## src/rtl/alu_ctrl_pkg.sv

```systemverilog
// Shared ALU-control definitions: RV32I opcodes, ALU codes seen by the one-hot decoder,
// and the entry held in each stage register.
package alu_ctrl_pkg;

  localparam logic [6:0] OP_R     = 7'b0110011;
  localparam logic [6:0] OP_I     = 7'b0010011;
  localparam logic [6:0] OP_BR    = 7'b1100011;
  localparam logic [6:0] OP_LD    = 7'b0000011;
  localparam logic [6:0] OP_ST    = 7'b0100011;
  localparam logic [6:0] OP_JAL   = 7'b1101111;
  localparam logic [6:0] OP_JALR  = 7'b1100111;
  localparam logic [6:0] OP_LUI   = 7'b0110111;
  localparam logic [6:0] OP_AUIPC = 7'b0010111;

  localparam logic [6:0] F7_BASE = 7'b0000000;
  localparam logic [6:0] F7_ALT  = 7'b0100000;

  localparam logic [3:0] ALU_ADD  = 4'b0000;
  localparam logic [3:0] ALU_SUB  = 4'b0001;
  localparam logic [3:0] ALU_AND  = 4'b0010;
  localparam logic [3:0] ALU_OR   = 4'b0011;
  localparam logic [3:0] ALU_XOR  = 4'b0100;
  localparam logic [3:0] ALU_SLL  = 4'b0101;
  localparam logic [3:0] ALU_SRL  = 4'b0110;
  localparam logic [3:0] ALU_SRA  = 4'b0111;
  localparam logic [3:0] ALU_SLT  = 4'b1000;
  localparam logic [3:0] ALU_SLTU = 4'b1101;

  typedef struct packed {
    logic [3:0] code;
    logic       illegal;
  } entry_t;

endpackage

```

## src/rtl/alu_ctrl_decode.sv

```systemverilog
// Combinational map of (opcode, funct3, funct7) to an ALU code plus illegal flag.
// Illegal encodings always leave with code ADD so nothing outside the ten codes escapes.
module alu_ctrl_decode
  import alu_ctrl_pkg::*;
(
  input  logic [6:0] i_opcode,
  input  logic [2:0] i_funct3,
  input  logic [6:0] i_funct7,
  output entry_t     o_entry
);

  logic       w_alt;
  logic       w_base;
  logic [3:0] w_code;
  logic       w_ill;

  assign w_alt  = (i_funct7 == F7_ALT);
  assign w_base = (i_funct7 == F7_BASE);

  always_comb begin
    w_code = ALU_ADD;
    w_ill  = 1'b0;
    case (i_opcode)
      OP_R, OP_I: begin
        case (i_funct3)
          3'b000: w_code = (i_opcode == OP_R && w_alt) ? ALU_SUB : ALU_ADD;
          3'b001: w_code = ALU_SLL;
          3'b010: w_code = ALU_SLT;
          3'b011: w_code = ALU_SLTU;
          3'b100: w_code = ALU_XOR;
          3'b101: w_code = w_alt ? ALU_SRA : ALU_SRL;
          3'b110: w_code = ALU_OR;
          default: w_code = ALU_AND;
        endcase
        // R-type checks funct7 everywhere; I-type only where it encodes the shift kind
        if (i_opcode == OP_R)
          w_ill = !(w_base || (w_alt && (i_funct3 == 3'b000 || i_funct3 == 3'b101)));
        else if (i_funct3 == 3'b001)
          w_ill = !w_base;
        else if (i_funct3 == 3'b101)
          w_ill = !(w_base || w_alt);
      end
      OP_BR: begin
        case (i_funct3[2:1])
          2'b00:   w_code = ALU_SUB;
          2'b10:   w_code = ALU_SLT;
          2'b11:   w_code = ALU_SLTU;
          default: w_ill  = 1'b1;
        endcase
      end
      OP_LD, OP_ST, OP_JAL, OP_JALR, OP_LUI, OP_AUIPC: w_code = ALU_ADD;
      default: w_ill = 1'b1;
    endcase
  end

  assign o_entry.code    = w_ill ? ALU_ADD : w_code;
  assign o_entry.illegal = w_ill;

endmodule

```

## src/rtl/alu_ctrl_stage.sv

```systemverilog
// Registered ALU-control stage: decode into a two-entry skid buffer, 1-cycle latency,
// in_ready comes straight from the skid-occupancy register; flush/rst empty both entries.
module alu_ctrl_stage
  import alu_ctrl_pkg::*;
#(
  parameter int unsigned CNT_W = 8
) (
  input  logic             clk,
  input  logic             rst,
  input  logic             flush,
  input  logic             in_valid,
  output logic             in_ready,
  input  logic [6:0]       opcode,
  input  logic [2:0]       funct3,
  input  logic [6:0]       funct7,
  output logic             out_valid,
  input  logic             out_ready,
  output logic [3:0]       alu_control_signal,
  output logic             illegal,
  output logic [CNT_W-1:0] illegal_count
);

  localparam logic [CNT_W-1:0] CNT_MAX = '1;

  entry_t           w_dec;
  logic             w_acc;
  logic             w_drain;
  entry_t           r_main;
  entry_t           r_skid;
  logic             r_main_vld;
  logic             r_skid_vld;
  logic [CNT_W-1:0] r_cnt;

  alu_ctrl_decode u_decode (
    .i_opcode (opcode),
    .i_funct3 (funct3),
    .i_funct7 (funct7),
    .o_entry  (w_dec)
  );

  assign in_ready = ~r_skid_vld;
  assign w_acc    = in_valid & in_ready & ~flush;
  assign w_drain  = r_main_vld & out_ready;

  always_ff @(posedge clk) begin
    if (rst) begin
      r_main_vld <= 1'b0;
      r_skid_vld <= 1'b0;
      r_main     <= '0;
      r_skid     <= '0;
    end else if (flush) begin
      r_main_vld <= 1'b0;
      r_skid_vld <= 1'b0;
    end else if (r_skid_vld) begin
      // in_ready is low here, so the only possible event is a drain
      if (w_drain) begin
        r_main     <= r_skid;
        r_skid_vld <= 1'b0;
      end
    end else if (w_acc) begin
      if (!r_main_vld || out_ready) begin
        r_main     <= w_dec;
        r_main_vld <= 1'b1;
      end else begin
        r_skid     <= w_dec;
        r_skid_vld <= 1'b1;
      end
    end else if (w_drain) begin
      r_main_vld <= 1'b0;
    end
  end

  always_ff @(posedge clk) begin
    if (rst)
      r_cnt <= '0;
    else if (w_acc && w_dec.illegal && r_cnt != CNT_MAX)
      r_cnt <= r_cnt + 1'b1;
  end

  assign out_valid          = r_main_vld;
  assign alu_control_signal = r_main.code;
  assign illegal            = r_main.illegal;
  assign illegal_count      = r_cnt;

endmodule

```

## config.mk

```make
export PLATFORM = ihp-sg13g2
export DESIGN_NAME = alu_ctrl_stage
export DESIGN_NICKNAME = d
export VERILOG_FILES = /design/src/rtl/alu_ctrl_pkg.sv /design/src/rtl/alu_ctrl_decode.sv /design/src/rtl/alu_ctrl_stage.sv
export SDC_FILE = /design/constraint.sdc
export NUM_CORES = 1
export LEC_CHECK = 0
export BUFFER_PORTS_ARGS = -buffer_cell sg13g2_buf_4
export CORE_UTILIZATION = 45
export CTS_BUF_LIST = sg13g2_buf_4
export DETAILED_ROUTE_END_ITERATION = 7
export PLACE_DENSITY = 0.75
export SYNTH_ARGS = -nofsm -noshare
export SYNTH_HDL_FRONTEND = slang
export SYNTH_SLANG_ARGS = --single-unit
```

## constraint.sdc

```tcl
create_clock -name clk -period 1.2 [get_ports clk]
set_input_delay 0.18 -clock clk [delete_from_list [all_inputs] [get_ports clk]]
set_output_delay 0.18 -clock clk [all_outputs]
set_load 0.02 [all_outputs]
```

# Word level (Yosys, flattened, before mapping)
# Cells that the tools add are included.
[totals]
regBits = 20
inputBits = 22
out_inout_bits = 15
[op_classes]
n_addsub = 1
eq_ne = 21
n_mux = 22
bitwise = 6
reduce_logical = 25
[ops]
columns = ["op", "count"]
rows = [
  ["7-bit by 6-bit equality test with 1-bit output (second input constant)", 4],
  ["4-bit one-hot mux with 7 select lines", 1],
  ["7-bit equality test (second input constant)", 3],
  ["5-bit 2-to-1 mux", 4],
  ["7-bit by 5-bit equality test with 1-bit output (second input constant)", 2],
  ["1-bit 2-to-1 mux", 13],
  ["4-bit one-hot mux with 3 select lines", 1],
  ["3-bit equality test (second input constant)", 3],
  ["8-bit by 1-bit adder with 8-bit output (second input constant)", 1],
  ["8-bit != test (second input constant)", 1],
  ["4-bit one-hot mux with 2 select lines", 1],
  ["4-bit AND reduction", 2],
  ["7-bit by 2-bit equality test with 1-bit output (second input constant)", 1],
  ["7-bit zero test", 1],
  ["3-bit by 2-bit equality test with 1-bit output (second input constant)", 2],
  ["2-bit nonzero test", 3],
  ["6-bit OR reduction", 1],
  ["2-bit equality test (second input constant)", 2],
  ["1-bit logical AND", 4],
  ["1-bit zero test", 4],
  ["1-bit logical OR", 4],
  ["4-bit 2-to-1 mux", 1],
  ["2-bit OR reduction", 2],
  ["1-bit bitwise AND", 3],
  ["other kinds (9)", 11],
]

# Logic depth before layout (Yosys ltp)
# Gate-level depths: netlist of the first run.
[depth]
ltp_word = 11
ltp_mapped = 8
depth_no_buf = 6

# By module
# Synthesis of the first run repeated with hierarchy kept, for this count alone.
[unflattened]
cells_unflattened = 164
hier_area_um2 = 2384.0
[modules_own_cells]
columns = ["module", "instances", "cells_each", "area_per_inst_um2"]
rows = [
  ["alu_ctrl_stage", 1, 117, 1879.7],
  ["alu_ctrl_decode", 1, 47, 504.3],
]

# Worst setup path before layout of the first run
# No wires, ideal clock.
[synth_path]
kind = "input -> register"
startpoint = "input opcode[6]"
endpoint = "register r_cnt[1], in the netlist illegal_count[1]"
setup_time_ps = 122
t_arrival_ps = 1051
required_ps = 1078
slack_ps = 27
path_stages = 7
path_buffers = 1
path_cell_list = "nand2b_2 nor4_2 and2_1 a21oi_2 buf_4 nor4_2 mux2_1"
[synth_via]
elab_chain_cells = 5
[synth_lines]
columns = ["item", "line_no", "source"]
rows = [
  ["from (decl)", "alu_ctrl_stage.sv:13", "input logic [6:0] opcode,"],
  ["7-bit by 2-bit equality test with 1-bit output (tied with other cells)", "alu_ctrl_decode.sv:23", "case (i_opcode)"],
  ["6-bit OR reduction (tied with other cells)", "alu_ctrl_decode.sv:23", ""],
  ["1-bit one-hot mux with 3 select lines (*)", "alu_ctrl_decode.sv:23", ""],
  ["1-bit logical AND (*) (2 in a row)", "alu_ctrl_stage.sv:76", "else if (w_acc && w_dec.illegal && r_cnt != CNT_MAX)"],
  ["to (signal assigned)", "alu_ctrl_stage.sv:77", "r_cnt <= r_cnt + 1'b1;"],
  ["to (decl)", "alu_ctrl_stage.sv:32", "logic [CNT_W-1:0] r_cnt;"],
]
# Mark *: on every way between the ends. The rest lies on a longest branch, timed or not.
# A chain may end at the register's enable or synchronous reset.

# Worst setup path after layout of the first run
[layout_path]
startpoint = "input opcode[6]"
endpoint = "register r_cnt[3], in the netlist illegal_count[3]"
# Same word-level chain as after synthesis.

==> results.md, run 1 <==
- Status: finished, final reports clean
- Drt initial violations: between 100 and 150
- Number of inserted diodes: 0
- Clock buffer count from CTS: 5
- TritonCTS clock tree: done
- Final Hold Fails: 0
- Critical Path RT: ~1.3 ns
- Crit path DAT: around 1.2 ns
- Number of distinct library cells after synthesis: 30
- Wire length of the first global-routing pass: roughly 8600 um
- Post-synth top cells: a21oi_1 (21), dfrbpq_1 (20), nand2_1 (14)
- Worst-path clk slew: 0.04 ns
- Final setup viols: 0
- DIE AREA: around 12,000 um^2
- Nets: about 280
- Chip height: ~110 um
- Ports: 37
- Yosys warns: 1
- Top-count cell post-synth: a21oi_1
- Most common cell on crit path: buf_4
- Routed vias/inst: ~5.5
- Final core occ: 0.637
- Fin. max-slew vios: 0
- DRC: 0
- Site Rows: 19
- Register area share after synthesis: 0.406
- Tcrit/Tclk final: 0.917
- CTS sink count: 20
- Setup CP Type: in2reg
- Routed len/inst: 19.6 um
- Slew @ Worst Pin: approximately 0.2 ns
- Clk_skew: ~0.0047 ns
- Yosys top cell by area: dfrbpq_1
- Share of cells above drive strength 1: 0.209
- Synth Area per Inst: ~14 um^2
- Peak supply drop: 5.37 mV
- Pins over their fanout limit: 0
- Maxcap violations: 0
- CP endpoint kind: flip-flop
- HP Class: in2reg
- Hold Crit Depth: 2
- H-tree lvl count: 2
- Post-synthesis compound-gate area fraction: 0.156
- Setup TNS: 0 ns
- Largest family of logic cells by synthesized area: simple AND/OR/NAND/NOR gates
- GP Congestion: between 0.4 and 0.5
- CP max-delay cell: mux2_1
- Vias in the first global route: approximately 1,500
- Max Freq: about 910 MHz
- PwrDens: 420 nW/um^2
- Final instance area: 3340 um^2
- Min cycle time layout: about 1.1 ns
- Vias: ~1,400
- Post CTS Setup Buffer Count: 0
- Area grow syn2layout: 38.3%
- Overall routing resource usage: 0.0632
- Later-pin clock latency in the skew report: approximately 0.19 ns
- Yosys top cell area share: 0.406
- Starting density of the core: 0.461
- Detailed Place HPWL: slightly above 4000 um
- Hold Buf Count CTS: 0
- Core Region: approximately 5200 um^2
- CP Launch Type: input pin
- Post-synthesis mux area share: 0.0376
- Largest net degree at the start of global routing: 9
- Fillcell total: 291
- Total routed wirelength: between 4000 and 5000 um
- Hold Slack: around 0.14 ns
- Seq cells post-synth: 20
- XOR/XNOR share of the synthesized area: 0
- # port buffers: 36
- Antenna Nets Post-Route: 0
- Drt first pass iters: 4
- Clk root buf: buf_4
- Leakage: 136 nW
- R2R depth: 5
- Synthesized area: approximately 2400 um^2
- CP Cell Sequence: buf_4 > nand2b_2 > nor4_2 > and2_1 > a21oi_2 > buf_4 > nor3_1 > mux2_1
- Total power: between 1 and 1.5 mW
- GRT overflow: 0
- Synth area leaders: dfrbpq_1 (41%), a21oi_1 (7.9%), o21ai_1 (4.9%), nand3_1 (4.5%), nand2_1 (4.2%)
- Initial antenna violation count: 0
- Synth Instances: 170
- Simple-gate share of the synthesized area: 0.345
- Placed instance area: ~3200 um^2
- Clock Tree Buf Depth: 2
- Die width: 108 um
- Crit path largest cell delay: about 0.20 ns
- Relative slew slack: 0.918
- Post-synth top flop: dfrbpq_1
- Worst Path Max Fanout: 5
- Tap cells: 0
[per-stage QoR]
| stage | std cells | setup WS (ns) |
|---|---|---|
| CTS | 254 | 0.104 |
| floorplan | 189 | 0.0270 |
| finish | 254 | 0.0999 |
| global route | 254 | -0.00000500 |
| detailed placement | 249 | -0.101 |
| global placement | 249 | -0.0671 |
[worst max-delay path: cells and delay by family]
family,cells,cell delay (ns)
compound gates,1,0.08
buf+inv,2,0.17
mux,1,0.20
simple gates,4,0.56
[path summary, 6_finish.rpt]
kind	startpoint	end	slack, ns
hold reg to reg	r_skid[3]	r_skid[3]	0.30
setup / recovery	opcode[6]	illegal_count[3]	0.1
hold / removal	rst	illegal_count[5]	0.14
setup reg to reg	illegal_count[3]	illegal_count[3]	0.11
[metal layers]
metal | GRT usage | part of all wire | wire [um]
Metal5 | 0 | 0 | 0
Metal4 | 0 | 0.017 | 86
Metal3 | 0.0989 | 0.44 | 2210
Metal2 | 0.162 | 0.54 | 2680
[flip-flops by register name, indices dropped and copies added, names as in the netlist]
name / flops
illegal: 1
out_valid: 1
illegal_count: 8
alu_control_signal: 4
r_skid_vld: 1
r_skid: 5
[cell type report]
| class | count | area (um^2) | area share |
|---|---|---|---|
| inverter | 10 | 54.4 | 0.0163 |
| multi-input combinational | 131 | 1320 | 0.396 |
| sequential | 20 | 980 | 0.293 |
| timing repair buffer | 68 | 766 | 0.229 |
| tie | 20 | 145 | 0.0435 |
| clock buffer | 5 | 72.6 | 0.0217 |
[layout by cell type, fill, tap and decap left out, types with 3 or more instances in the layout]
master	count
buf_4	42
dfrbpq_1	20
nand4_1	5
buf_1	29
nand3_1	12
nand2b_1	5
nand3b_1	3
inv_1	10
or2_1	4
nor3_1	7
o21ai_1	13
a21oi_1	21
mux2_1	5
nor2b_1	8
and2_1	5
nand2_1	14
and3_1	3
tiehi	20
nor2_1	8
[logic make-up after synthesis]
| kind of cell | Yosys count |
|---|---|
| other | 1 |
| multiplexers | 5 |
| AO/OA/AOI/OAI | 39 |
| AND/OR/NAND/NOR | 87 |
| buffers and inverters | 18 |
| flip-flops | 20 |
[timing repair]
action,in CTS,in global routing
hold endpoints to repair,0,0
endpoints found under the setup margin,0,2
resized for setup,0,4
[where the power goes]
group,internal (mW),switching [mW]
registers,0.915,0.00554
logic,0.0868,0.0882
clock network,0.153,0.154
total,1.15,0.248
No activity file was read; power rests on OpenSTA's default activity.
==> inputs of run 2 (changes only) <==
==> constraint.sdc (replaced) <==
create_clock -name clk -period 1.2 [get_ports clk]
set_input_delay 0.24 -clock clk [delete_from_list [all_inputs] [get_ports clk]]
set_output_delay 0.24 -clock clk [all_outputs]
set_load 0.02 [all_outputs]
==> run 2 against run 1 <==
Die area did not move. Sequential share of layout area fell by 0.74 points. Core utilization increased by 1.8 points.
==> results.md, run 2 (synthesized netlist as in run 1, its figures left out) <==
- CTS sink count: 20 (unchanged)
- Clk root buf: buf_4
- Core Region: 5240 um^2 (unchanged)
- H-tree lvl count: 2 (unchanged)
- Reg area: 982 um^2 (+0.19%)
- Tcrit/Tclk final: 0.960 (+0.0433)
- Final setup viols: 0 (unchanged)
- Tap cells: 0 (unchanged)
- Routed Metal2 length: 2970 um (+11%)
- Leakage: 130 nW (-4.0%)
- Clk_skew: 0.00461 ns (-0.000117 ns)
- Number of inserted diodes: 0 (unchanged)
- CP Cell Sequence: buf_4 > nand2b_2 > nor4_2 > and2_1 > a21oi_2 > buf_4 > buf_1 > nand3b_1 > a21oi_2
- Delay-heaviest family, CP: simple AND/OR/NAND/NOR gates
- Clock buffer count from CTS: 5 (unchanged)
- TritonCTS clock tree: done
- Slew @ Worst Pin: 0.167 ns (-0.0373 ns)
- Final Hold Fails: 0 (unchanged)
- Crit path largest cell delay: 0.16 ns (-0.04 ns)
- Gate power share: 0.129 (+0.004)
- Critical Path RT: 1.27 ns (about the same)
- Sw power: 0.248 mW (+0.29%)
- Share of cells above drive strength 1: 0.226 (+0.0174)
- CP max-delay cell: nor4_2
- CP Launch Type: input pin
- Max Freq: 868 MHz (-4.5%)
- Relative slew slack: 0.933 (+0.0149)
- CP bufs+invs: 3 (+1)
- Hold Slack: 0.208 ns (+0.0642 ns)
- Metal4 routed WL: 165 um (+92%)
- Area occupied by multi-input gates: 1340 um^2 (+1.6%)
- Vias in the first global route: 1,455 (-0.95%)
- Initial antenna violation count: 0 (unchanged)
- Clock Tree Buf Depth: 2 (unchanged)
- Total routed wirelength: 5420 um (+8.7%)
- Register share of total power: 0.654 (-0.002)
- Largest net degree at the start of global routing: 9 (unchanged)
- Pins over their fanout limit: 0 (unchanged)
- Nets: 285 (+2.5%)
- GP Congestion: 0.515 (+4.1%)
- Setup TNS: 0 ns (unchanged)
- Largest register FFs: 8 (unchanged)
- Area grow syn2layout: 42.1%
- Most frequent cells in the layout: buf_4 (42), buf_1 (34), a21oi_1 (20), tiehi (20), dfrbpq_1 (19)
- WL Metal3: 2280 um (+3.0%)
- DP Cell Count: 255 (+2.4%)
- Total power: 1.41 mW (+0.37%)
- Cell Count, Final, Fillers Out: 261 (+2.8%)
- Final core occ: 0.655 (+0.0177)
- Site Rows: 19 (unchanged)
- Setup CP Type: in2reg
- PwrDens: 410 nW/um^2 (-2.3%)
- Unrepaired setup endpoints after global routing: true
- DRC: 0 (unchanged)
- DIE AREA: 11,700 um^2 (unchanged)
- CP endpoint kind: flip-flop
- Peak supply drop: 3.17 mV (-41%)
- Routed len/inst: 20.8 um (+5.8%)
- # port buffers: 36 (unchanged)
- Int Power: 1.16 mW (+0.39%)
- Maxcap violations: 0 (unchanged)
- Antenna Nets Post-Route: 0 (unchanged)
- Sw Ratio: 0.176 (about the same)
- Min cycle time layout: 1.15 ns (+0.0520 ns)
- Vias: 1,454 (+4.5%)
- Drt first pass iters: 4 (unchanged)
- Clk pwr share: 0.217 (-0.002)
- Overall routing resource usage: 0.0664 (+0.00321)
- GRT overflow: 0 (unchanged)
- Fin. max-slew vios: 0 (unchanged)
- Routed vias/inst: 5.57 (+1.7%)
- Worst Path Max Fanout: 8 (+3)
- Starting density of the core: 0.461 (unchanged)
- Die width: 108 um (unchanged)
- Most common cell after layout, fill and taps aside: buf_4
- Later-pin clock latency in the skew report: 0.19 ns (about the same)
- Detailed Place HPWL: 4460 um (+7.6%)
- Crit path DAT: 1.22 ns (+0.04 ns)
- Worst-path clk slew: 0.04 ns (about the same)
- HP Class: in2reg
- Drt initial violations: 58 (-44%)
- Chip height: 108 um (unchanged)
- Wire length of the first global-routing pass: 8990 um (+4.4%)
- Ports: 37 (unchanged)
- Status: finished, final reports clean
- Fillcell total: 290 (-0.34%)
==> run 2: final timing paths <==
| path | slack [ns] | to | depth (start not counted) | start |
|---|---|---|---|---|
| hold / removal | 0.21 | out_valid | 2 | flush |
| setup / recovery | 0.05 | illegal_count[6] | 9 | opcode[6] |
| hold reg to reg | 0.30 | r_skid[4] | 2 | r_skid[4] |
| setup reg to reg | 0.10 | r_skid[0] | 6 | r_skid_vld |
==> run 2: worst reg2reg max path: stages, from the launching register on <==
cell and delay [ns]:
dfrbpq_1 0.19, nor2b_1 0.11, nor2b_2 0.21, buf_1 0.12, nand2_1 0.09, o21ai_1 0.15
and2_1 0.12
==> run 2: per-stage QoR <==
step                      worst slack, ns  cell area, um^2
after floorplan                   -0.0203             2590
final                              0.0478             3430
after global placement             -0.113             3320
after detailed placement           -0.153             3320
after global routing              -0.0159             3430
after CTS                          0.0346             3390
==> run 2: layout make-up <==
class | instances | share of cell area
Tie cell | 20 | 0.0423
Inverter | 10 | 0.0159
Sequential cell | 20 | 0.286
Multi-Input combinational cell | 131 | 0.392
Timing Repair Buffer | 75 | 0.243
Clock buffer | 5 | 0.0211
==> run 2: what timing repair did <==
action / 4_1_cts / 5_1_grt
hold buffers: 0 / 0
resized for setup: 1 / 6
setup endpoints to repair: 5 / 12
pin swaps: 0 / 6
setup buffers: 0 / 1
==> run 2: power by group through the flow <==
| stage | combinational, mW | clock (mW) | sequential (mW) |
|---|---|---|---|
| global placement | 0.171 | 0 | 0.931 |
| finish | 0.182 | 0.306 | 0.920 |
| floorplan | 0.0776 | 0 | 0.938 |
| detailed placement | 0.177 | 0 | 0.931 |
| CTS | 0.178 | 0.309 | 0.920 |
| global route | 0.199 | 0.340 | 0.920 |
==> run 2: metal layers <==
| layer | part of all wire | track usage | up-vias |
|---|---|---|---|
| Metal5 | 0 | 0 | - |
| Metal4 | 0.030 | 0.00325 | 0 |
| Metal3 | 0.42 | 0.0941 | 29 |
| Metal2 | 0.55 | 0.180 | 649 |
| Metal1 | - | - | 776 |
==> inputs of run 3 (changes only) <==
CORE_ASPECT_RATIO = 1.25   (was unset)
==> run 3 against run 2 <==
Global-route usage is 0.29 points lower. Count of clock-buffer cells in the layout stayed put. Sequential power about the same. Sequential cell count is the same. Final area is 0.90% lower. Fmax rose by 2.7%. Register-to-register slack is essentially flat. Largest cell class unchanged.
==> results.md, run 3 (synthesized netlist as in run 1, its figures left out) <==
- Final setup viols: 0 (unchanged)
- Relative slew slack: 0.934 (about the same)
- Clk_skew: 0.000499 ns (-0.00411 ns)
- Later-pin clock latency in the skew report: 0.18 ns (about the same)
- Area occupied by multi-input gates: 1340 um^2 (-0.67%)
- Number of inserted diodes: 0 (unchanged)
- CP bufs+invs: 2 (-1)
- Total routed wirelength: 5070 um (-6.5%)
- Metal3 usage: 0.0926 (-0.00145)
- CTS sink count: 20 (unchanged)
- Crit path DAT: 1.19 ns (-0.03 ns)
- # port buffers: 36 (unchanged)
- GRT overflow: 0 (unchanged)
- Setup CP Type: in2reg
- Unrepaired setup endpoints after global routing: false
- Maxcap violations: 0 (unchanged)
- Metal4 usage in global routing: 0 (-0.00325)
- Most common cell after layout, fill and taps aside: buf_4
- Initial antenna violation count: 0 (unchanged)
- Antenna Nets Post-Route: 0 (unchanged)
- Critical Path RT: 1.27 ns (about the same)
- GRT Metal2 Usage: 0.168 (-0.0125)
- CP max-delay cell: mux2_1
- Cell Count, Final, Fillers Out: 260 (-0.38%)
- H-tree lvl count: 2 (unchanged)
- Most common cell on crit path: nor4_2
- GP Congestion: 0.543 (+5.4%)
- Routed len/inst: 19.5 um (-6.1%)
- Site Rows: 21 (+2)
- Status: finished, final reports clean
- Peak supply drop: 3.75 mV (+18%)
- DIE AREA: 11,800 um^2 (+0.28%)
- Setup TNS: 0 ns (unchanged)
- Fillcell total: 262 (-9.7%)
- Total power: 1.39 mW (-1.1%)
- Pins over their fanout limit: 0 (unchanged)
- Tap cells: 0 (unchanged)
- Leakage: 132 nW (+1.2%)
- CP endpoint kind: flip-flop
- Final Hold Fails: 0 (unchanged)
- Drt initial violations: 74 (+28%)
- Clk root buf: buf_4
- TritonCTS clock tree: done
- DRC: 0 (unchanged)
- Share of cells above drive strength 1: 0.223 (-0.00298)
- Starting density of the core: 0.469 (+0.00862)
- Largest register FFs: 8 (unchanged)
- Min cycle time layout: 1.12 ns (-0.0303 ns)
- Overall routing resource usage: 0.0635 (-0.00286)
- HP Class: in2reg
- Nets: 284 (-0.35%)
- Delay-heaviest family, CP: simple AND/OR/NAND/NOR gates
- Chip height: 117 um (+8.0%)
- Drt first pass iters: 4 (unchanged)
- Most frequent cells in the layout: buf_4 (42), buf_1 (33), a21oi_1 (21), tiehi (20), dfrbpq_1 (19)
- Max Freq: 891 MHz (+2.7%)
- Area grow syn2layout: 40.9%
- Vias: 1,446 (-0.55%)
- Detailed Place HPWL: 4280 um (-4.1%)
- Worst Path Max Fanout: 5 (-3)
- Largest net degree at the start of global routing: 9 (unchanged)
- Fin. max-slew vios: 0 (unchanged)
- CP Cell Sequence: buf_4 > nand2b_2 > nor4_2 > and2_1 > a21oi_2 > buf_1 > nor4_2 > mux2_1
- Vias in the first global route: 1,424 (-2.1%)
- Clock buffer count from CTS: 5 (unchanged)
- PwrDens: 409 nW/um^2 (-0.22%)
- Wire length of the first global-routing pass: 8410 um (-6.4%)
- Worst-path clk slew: 0.04 ns (about the same)
- Core Region: 5140 um^2 (-1.8%)
- Crit path largest cell delay: 0.18 ns (+0.02 ns)
- DP Cell Count: 252 (-1.2%)
- Reg area: 982 um^2 (unchanged)
- Top Usage Layer GRT: Metal2
- Clock Tree Buf Depth: 2 (unchanged)
- Die width: 101 um (-7.1%)
- Tcrit/Tclk final: 0.935 (-0.0253)
- Routed vias/inst: 5.56 (-0.17%)
- Slew @ Worst Pin: 0.166 ns (-0.000784 ns)
- CP Launch Type: input pin
- Ports: 37 (unchanged)
==> run 3: cell types whose count changed in the layout (fill, tap and decap cells not counted), sizes merged <==
| cell | delta |
|---|---|
| buf | -1 |
==> run 3: stage by stage <==
step           hold WS, ns  utilization  setup WS [ns]  cell area [um^2]
2_1_floorplan        0.272            -        -0.0203              2590
3_3_place_gp         0.280        0.641         -0.106              3300
3_5_place_dp         0.287        0.641         -0.147              3300
4_1_cts              0.203        0.655         0.0443              3370
5_1_grt              0.198        0.661        0.00470              3400
6_report             0.212        0.661         0.0782              3400
==> run 3: area by class of cell <==
| cell class | count | area share |
|---|---|---|
| Timing Repair Buffer | 74 | 0.239 |
| Sequential cell | 20 | 0.289 |
| Tie cell | 20 | 0.0427 |
| Inverter | 10 | 0.0160 |
| Multi-Input combinational cell | 131 | 0.393 |
| Clock buffer | 5 | 0.0213 |
==> run 3: report_power, final <==
part           switching (mW)  internal [mW]  total, mW
Sequential            0.00582          0.916      0.922
Combinational          0.0884         0.0915      0.180
Clock                   0.138          0.153      0.291
Total                   0.232           1.16       1.39
==> run 3: path summary, 6_finish.rpt <==
| path | startpoint | end | slack (ns) | cells past startpoint |
|---|---|---|---|---|
| worst max-delay path | opcode[6] | illegal_count[1] | 0.08 | 8 |
| worst min-delay path | flush | out_valid | 0.21 | 2 |
| worst max register to register | r_skid_vld | illegal_count[3] | 0.10 | 6 |
| worst min register to register | r_skid[1] | r_skid[1] | 0.30 | 2 |
==> run 3: worst reg2reg max path, delay by kind of cell, from the launching register on <==
| kind | cells | stage delay (ns) |
|---|---|---|
| AND/OR/NAND/NOR | 4 | 0.52 |
| buffers and inverters | 1 | 0.09 |
| flip-flops | 1 | 0.20 |
| multiplexers | 1 | 0.17 |
==> run 3: layer usage <==
layer   routed length [um]  up-vias  share of wire
Metal2                2810      639           0.55
Metal1                   -      776              -
Metal3                2120       31           0.42
Metal4                 141        0          0.028
Metal5                   0        -              0
==> run 3: what timing repair did <==
action / in CTS / in global routing
resized for setup: 0 / 4
hold buffers: 0 / 0
setup endpoints to repair: 0 / 10
setup buffers: 0 / 3
